===== src/rtl/se_lookup_arbiter_pkg.sv =====
// Shared definitions for the search-engine lookup arbiter: FSM state
// encoding, key/result widths, the latched key record and the
// round-robin pointer advance helper.
package se_arb_pkg;

  localparam int MAC_W  = 48;
  localparam int HASH_W = 12;
  localparam int RES_W  = 16;

  localparam logic [1:0] ST_IDLE = 2'd0;
  localparam logic [1:0] ST_WAIT = 2'd1;
  localparam logic [1:0] ST_REL  = 2'd2;

  typedef struct packed {
    logic [MAC_W-1:0]  dmac;
    logic [MAC_W-1:0]  smac;
    logic [HASH_W-1:0] hash;
  } se_key_t;

  // Pointer value that gives the requester after g first look next time.
  function automatic logic [2:0] rr_next(input logic [2:0] g, input int n);
    return 3'((int'(g) + 1) % n);
  endfunction

endpackage


===== src/rtl/se_lookup_arbiter_if.sv =====
// Engine-side bus of the lookup arbiter: key and level request toward
// the hash search engine, ack/nak pulses and result back from it.
interface se_lookup_arbiter_if;
  import se_arb_pkg::*;

  logic              se_req;
  logic [MAC_W-1:0]  se_dmac;
  logic [MAC_W-1:0]  se_smac;
  logic [HASH_W-1:0] se_hash;
  logic              se_ack;
  logic              se_nak;
  logic [RES_W-1:0]  se_result;

  // Arbiter side: drives the request and key.
  modport master (
    output se_req, se_dmac, se_smac, se_hash,
    input  se_ack, se_nak, se_result
  );

  // Search engine side.
  modport slave (
    input  se_req, se_dmac, se_smac, se_hash,
    output se_ack, se_nak, se_result
  );

endinterface


===== src/rtl/se_lookup_arbiter_rr_pick.sv =====
// Combinational round-robin picker: first set request bit at or above
// ptr, wrapping modulo NREQ.
module se_rr_pick #(
  parameter int NREQ = 2
) (
  input  logic [NREQ-1:0] req,
  input  logic [2:0]      ptr,
  output logic            vld,
  output logic [2:0]      idx
);

  // Scan NREQ positions starting at ptr; the first hit wins.
  always_comb begin
    vld = 1'b0;
    idx = '0;
    for (int k = 0; k < NREQ; k++) begin
      if (!vld && req[(int'(ptr) + k) % NREQ]) begin
        vld = 1'b1;
        idx = 3'((int'(ptr) + k) % NREQ);
      end
    end
  end

endmodule


===== src/rtl/se_lookup_arbiter.sv =====
// Shares one MAC/hash search engine between NREQ frame-process
// requesters. Round-robin grant, a single lookup outstanding, key
// registered toward the engine, ack/nak/result routed back to the
// granted requester only.
// Optional: define SE_ARB_TIMEOUT_EN to nak a lookup the engine leaves
// unanswered for TIMEOUT_CYC cycles and raise the sticky err_timeout.
module se_lookup_arbiter
  import se_arb_pkg::*;
#(
  parameter int NREQ        = 2,
  parameter int TIMEOUT_CYC = 255
) (
  input  logic                 clk,
  input  logic                 rstn,
  input  logic [NREQ-1:0]      rq_req,
  input  logic [NREQ*MAC_W-1:0]  rq_dmac,
  input  logic [NREQ*MAC_W-1:0]  rq_smac,
  input  logic [NREQ*HASH_W-1:0] rq_hash,
  output logic [NREQ-1:0]      rq_ack,
  output logic [NREQ-1:0]      rq_nak,
  output logic [RES_W-1:0]     rq_result,
  se_lookup_arbiter_if.master  se,
  output logic [2:0]           grant_id,
  output logic                 busy,
  output logic                 err_timeout
);

  logic [1:0]       state;
  logic [2:0]       ptr;
  logic [2:0]       grant_q;
  se_key_t          key_q;
  se_key_t          pick_key;
  logic             se_req_q;
  logic [NREQ-1:0]  ack_q;
  logic [NREQ-1:0]  nak_q;
  logic [NREQ-1:0]  g_onehot;
  logic [RES_W-1:0] result_q;
  logic             pick_vld;
  logic [2:0]       pick_idx;

`ifdef SE_ARB_TIMEOUT_EN
  localparam int CNT_W = ($clog2(TIMEOUT_CYC + 1) > 8) ? $clog2(TIMEOUT_CYC + 1) : 8;
  logic [CNT_W-1:0] cnt;
  logic             err_q;
`endif

  se_rr_pick #(.NREQ(NREQ)) u_pick (
    .req (rq_req),
    .ptr (ptr),
    .vld (pick_vld),
    .idx (pick_idx)
  );

  // Key of the requester the picker selects, and one-hot of the holder.
  always_comb begin
    pick_key.dmac = rq_dmac[MAC_W*int'(pick_idx) +: MAC_W];
    pick_key.smac = rq_smac[MAC_W*int'(pick_idx) +: MAC_W];
    pick_key.hash = rq_hash[HASH_W*int'(pick_idx) +: HASH_W];
    g_onehot      = NREQ'(1) << grant_q;
  end

  // Grant/wait/release FSM; ack/nak are single-cycle pulses by default-clear.
  always_ff @(posedge clk or negedge rstn) begin
    if (!rstn) begin
      state    <= ST_IDLE;
      ptr      <= '0;
      grant_q  <= '0;
      key_q    <= '0;
      se_req_q <= 1'b0;
      ack_q    <= '0;
      nak_q    <= '0;
      result_q <= '0;
`ifdef SE_ARB_TIMEOUT_EN
      cnt      <= '0;
      err_q    <= 1'b0;
`endif
    end else begin
      ack_q <= '0;
      nak_q <= '0;
      case (state)
        ST_IDLE: begin
          if (pick_vld) begin
            grant_q  <= pick_idx;
            key_q    <= pick_key;
            se_req_q <= 1'b1;
            state    <= ST_WAIT;
`ifdef SE_ARB_TIMEOUT_EN
            cnt      <= '0;
`endif
          end
        end
        ST_WAIT: begin
          // A nak, even alongside an ack, ends the lookup without a result.
          if (se.se_nak) begin
            se_req_q <= 1'b0;
            nak_q    <= g_onehot;
            state    <= ST_REL;
          end else if (se.se_ack) begin
            se_req_q <= 1'b0;
            ack_q    <= g_onehot;
            result_q <= se.se_result;
            state    <= ST_REL;
          end
`ifdef SE_ARB_TIMEOUT_EN
          else if (cnt == CNT_W'(TIMEOUT_CYC)) begin
            se_req_q <= 1'b0;
            nak_q    <= g_onehot;
            err_q    <= 1'b1;
            state    <= ST_REL;
          end else begin
            cnt <= cnt + 1'b1;
          end
`endif
        end
        ST_REL: begin
          // Hold off until the served requester drops its level request.
          if ((rq_req & g_onehot) == '0) begin
            ptr   <= rr_next(grant_q, NREQ);
            state <= ST_IDLE;
          end
        end
        default: state <= ST_IDLE;
      endcase
    end
  end

  assign se.se_req   = se_req_q;
  assign se.se_dmac  = key_q.dmac;
  assign se.se_smac  = key_q.smac;
  assign se.se_hash  = key_q.hash;
  assign rq_ack      = ack_q;
  assign rq_nak      = nak_q;
  assign rq_result   = result_q;
  assign grant_id    = grant_q;
  assign busy        = (state != ST_IDLE);
`ifdef SE_ARB_TIMEOUT_EN
  assign err_timeout = err_q;
`else
  assign err_timeout = 1'b0;
`endif

endmodule


===== src/flat_wrapper.sv =====
// flat-port wrapper written by rule: the top's interface ports become plain ports
module se_lookup_arbiter_flat import se_arb_pkg::*;
#(
  parameter int NREQ        = 2,
  parameter int TIMEOUT_CYC = 255
)
  (clk, rstn, rq_req, rq_dmac, rq_smac, rq_hash, rq_ack, rq_nak, rq_result, grant_id, busy, err_timeout, se_se_req, se_se_dmac, se_se_smac, se_se_hash, se_se_ack, se_se_nak, se_se_result);
  se_lookup_arbiter_if se_i ();
  input  logic clk;
  input  logic rstn;
  input  logic [NREQ-1:0] rq_req;
  input  logic [NREQ*MAC_W-1:0] rq_dmac;
  input  logic [NREQ*MAC_W-1:0] rq_smac;
  input  logic [NREQ*HASH_W-1:0] rq_hash;
  output logic [NREQ-1:0] rq_ack;
  output logic [NREQ-1:0] rq_nak;
  output logic [RES_W-1:0] rq_result;
  output logic [2:0] grant_id;
  output logic busy;
  output logic err_timeout;
  output wire logic [$bits(se_i.se_req)-1:0] se_se_req;
  output wire logic [$bits(se_i.se_dmac)-1:0] se_se_dmac;
  output wire logic [$bits(se_i.se_smac)-1:0] se_se_smac;
  output wire logic [$bits(se_i.se_hash)-1:0] se_se_hash;
  input wire logic [$bits(se_i.se_ack)-1:0] se_se_ack;
  input wire logic [$bits(se_i.se_nak)-1:0] se_se_nak;
  input wire logic [$bits(se_i.se_result)-1:0] se_se_result;
  assign se_se_req = se_i.se_req;
  assign se_se_dmac = se_i.se_dmac;
  assign se_se_smac = se_i.se_smac;
  assign se_se_hash = se_i.se_hash;
  assign se_i.se_ack = se_se_ack;
  assign se_i.se_nak = se_se_nak;
  assign se_i.se_result = se_se_result;
  se_lookup_arbiter #(.NREQ(NREQ), .TIMEOUT_CYC(TIMEOUT_CYC)) u_core (.clk(clk), .rstn(rstn), .rq_req(rq_req), .rq_dmac(rq_dmac), .rq_smac(rq_smac), .rq_hash(rq_hash), .rq_ack(rq_ack), .rq_nak(rq_nak), .rq_result(rq_result), .se(se_i), .grant_id(grant_id), .busy(busy), .err_timeout(err_timeout));
endmodule

===== config.mk =====
export PLATFORM = asap7
export DESIGN_NAME = se_lookup_arbiter_flat
export DESIGN_NICKNAME = d
export VERILOG_FILES = /design/src/rtl/se_lookup_arbiter_pkg.sv /design/src/rtl/se_lookup_arbiter_if.sv /design/src/rtl/se_lookup_arbiter_rr_pick.sv /design/src/rtl/se_lookup_arbiter.sv /design/src/flat_wrapper.sv
export SDC_FILE = /design/constraint.sdc
export NUM_CORES = 1
export LEC_CHECK = 0
export ABC_CLOCK_PERIOD_IN_PS = 975
export BUFFER_PORTS_ARGS = -buffer_cell BUFx2_ASAP7_75t_R
export CORE_ASPECT_RATIO = 0.9
export CORE_MARGIN = 1.2
export CORE_UTILIZATION = 50
export CORNER = WC
export DETAILED_ROUTE_END_ITERATION = 12
export PLACE_DENSITY = 0.83
export SLEW_MARGIN = 5
export SYNTH_ARGS = -nofsm -noshare
export SYNTH_HDL_FRONTEND = slang
export SYNTH_HIERARCHICAL = 1
export SYNTH_MINIMUM_KEEP_SIZE = 0
export SYNTH_SLANG_ARGS = --single-unit

===== constraint.sdc =====
# times in ps, capacitances in fF
create_clock -name clk -period 975 [get_ports clk]
set_input_delay 195 -clock clk [delete_from_list [all_inputs] [get_ports clk]]
set_output_delay 195 -clock clk [all_outputs]
set_load 2 [all_outputs]

==> flow_summary.yaml <==
sta:
  slew_headroom: 0.198
  hold_viol_final: 0
  rsz0062_at_grt: "no"
  max_freq_mhz: 1610
  slew_violations: 0
  final.setup_skew_ps: 7.78
  setup_viol: 0
  tightest_slew_ps: 257
  fin_crit_ps: 621
  final.setup.tns_ps: 0
  fin_crit_sh: 0.637
flow_run:
  max-cap-violations: 0
synth:
  synth_compound_area_frac: 0.269
  ys_warn_count: 34
  synthAdderAreaFrac: 0
  ys_top_cells_by_count: "INVx1 (245), DFFASRHQNx1 (135), NAND2x1 (111), OA21x2 (111), OAI22x1 (108)"
  synth.top_cell.area_share: 0.470
  yosys.area_share.simple: 0.116
  yosysMostFrequentCell: "INVx1"
  avgSynthCellArea_um2: 0.132
  yosys-top-cells-area: "DFFASRHQNx1 (47%), OAI22x1 (14%), OA21x2 (10%), INVx1 (9.8%), NAND2x1 (8.9%)"
  async_flop_share: 1.00
  netlist_area_um2: 109
  synth_top_cell_by_area: "DFFASRHQNx1"
  ys.flop_type: "DFFASRHQNx1"
  ys_seq_elements: 135
  syn_inst: 826
  synth_comb_area_leader: "compound AO/OA/AOI/OAI gates"
  ys_types: 23
  synth-xor-area-share: 0
  yosysSeqAreaShare: 0.470
placement:
  hpwl_um: 2200
  gp_congestion: 0.561
  io_buffers: 370
detailed_routing:
  firstDrtPassIters: 4
  num_vias: 8787
  vias_per_cell: 6.18
  totalWireLength_um: 2750
  drc: 0
  first_iter_violations: 231
  wl_per_cell_um: 1.94
  antenna_left: 0
cells_and_area:
  regArea_um2: 51.2
  area.growth.synth_to_final_pct: 34.3
  nFillCells: 1145
  antenna_cells: 0
  multi_input_area_um2: 41.9
  nets: 1544
  layout-drive-gt1-share: 0.415
floorplan:
  core_um2: 213
  ios: 372
  die_x_um: 17.9
  start_util: 0.510
  dieArea_um2: 294
  num_rows: 51
  die_y_um: 16.4
worst_setup_path:
  critical-path-top-delay-family: "simple AND/OR/NAND/NOR gates"
  cpPeakStageDelay_ps: 159
  end_kind: "flip-flop"
  worstSetupPathType: "flip-flop to flip-flop"
  startpoint_type: "flip-flop"
  critPathArrivalTime_ps: 697
  cp_max_fo: 64
  cp_slowest_cell: "AND3x1"
  critPathBufInv: 2
  path_cells: "AND3x1 > INVx2 > OR3x1 > BUFx5 > OAI22x1"
  worstPathRequired_ps: 1051
pwr:
  p_sw_frac: 0.394
  p_seq_frac: 0.336
  ir_drop_v: 0.00200
  pwr-share-comb: 0.458
  switchingPower_mw: 0.238
  power.share.clock: 0.206
  power.internal_mw: 0.365
  finalPower_mw: 0.605
  power.density_nw_per_um2: 4140
  leakage_nw: 1490
global_routing:
  grt_pass1_vias: 8231
  overflow: 0
  grt_start_max_net_pins: 71
  m3_usage: 0.202
  m2_usage: 0.245
  busiest_layer: "M2"
  grt_pass1_wl_um: 4220
  grt_use_m4: 0.0563
  grtUsageTotal: 0.112
hold_path:
  min_path_type: "flip-flop to flip-flop"
cts:
  cts.sinks: 135
  cts_tree: "done"
  ctsHoldBuffers: 0
  clockBufferDepth: 2
  post_cts_resized: 0
  path_clk_slew_ps: 23
  cts_root_buf: "BUFx4"
  clk-insertion-delay-late_ps: 121
  cts_setup_buffers: 0
  htreeDepth: 4
  cts_made_buffers: 17
run_status:
  status: "complete, no violations"
==> registers in the layout (all words and copies together), names as in the netlist <==
register,count
u_core/rq_result,16
u_core/se.se_req,1
u_core/ptr,1
u_core/grant_id,3
u_core/rq_ack,2
u_core/se.se_hash,12
u_core/se.se_smac,48
u_core/state,2
u_core/se.se_dmac,48
u_core/rq_nak,2
==> per-stage QoR <==
step | cell area (um2) | hold slack, ps | instances | setup WS [ps] | util
CTS | 146 | 82.0 | 1421 | 366 | 0.684
global route | 146 | 83.6 | 1421 | 343 | 0.684
global placement | 141 | 82.4 | 1389 | 266 | 0.661
finish | 146 | 81.4 | 1421 | 354 | 0.684
detailed placement | 141 | 82.3 | 1389 | 256 | 0.661
floorplan | 115 | 79.2 | 961 | 461 | -
==> area by class of cell <==
class / instances / area share
well taps: 102 / 0.0204
flip-flops and latches: 135 / 0.350
inverters: 246 / 0.0738
clock inverters: 10 / 0.00569
tie cells: 138 / 0.0413
multi-input cells: 387 / 0.287
clock buffers: 22 / 0.0285
repair buffers: 381 / 0.193
==> layout by cell type (no fill, tap or decap), drive strengths merged <==
cell type and instances:
NOR2 2, OAI21 1, OR2 2, INV 256, AO21 22, AO22 1, OR3 1, OA21 111
TIEHI 135, OR4 1, OAI22 108, BUF 403, NAND2 111, TIELO 3, DFFASRHQN 135, AND3 5
AND4 2, AND2 20
==> cell families (layout without fill, tap and decap cells) <==
family | Yosys count | after routing
simple gates | 144 | 144
flops | 135 | 135
compound gates | 243 | 243
buf+inv | 301 | 659
other cells | 3 | 138
==> worst paths after layout <==
kind | cells after the start | to | slack (ps) | start
max in group asynchronous | 2 | u_core/se.se_dmac[20] | 620 | rstn
hold reg to reg | 1 | u_core/se.se_smac[24] | 81 | u_core/se.se_smac[24]
hold / removal | 1 | u_core/se.se_smac[24] | 81 | u_core/se.se_smac[24]
min in group asynchronous | 1 | u_core/se.se_dmac[12] | 102 | rstn
setup / recovery | 5 | u_core/se.se_smac[8] | 354 | u_core/state[0]
setup reg to reg | 5 | u_core/se.se_smac[8] | 354 | u_core/state[0]
==> routing by layer <==
metal / up-vias / wire length, um
M1: 3371 / -
M2: 4519 / 916
M3: 675 / 1210
M4: 222 / 399
M5: 0 / 229
M6: 0 / 0
M7: - / 0
==> power groups by stage <==
stage / Sequential (mW) / Clock, mW / Combinational (mW)
3_5_place_dp: 0.206 / 0 / 0.277
2_1_floorplan: 0.200 / 0 / 0.199
3_3_place_gp: 0.205 / 0 / 0.275
4_1_cts: 0.204 / 0.126 / 0.279
5_1_grt: 0.207 / 0.131 / 0.291
6_report: 0.204 / 0.124 / 0.277
Power figures use the tool's default switching activity.
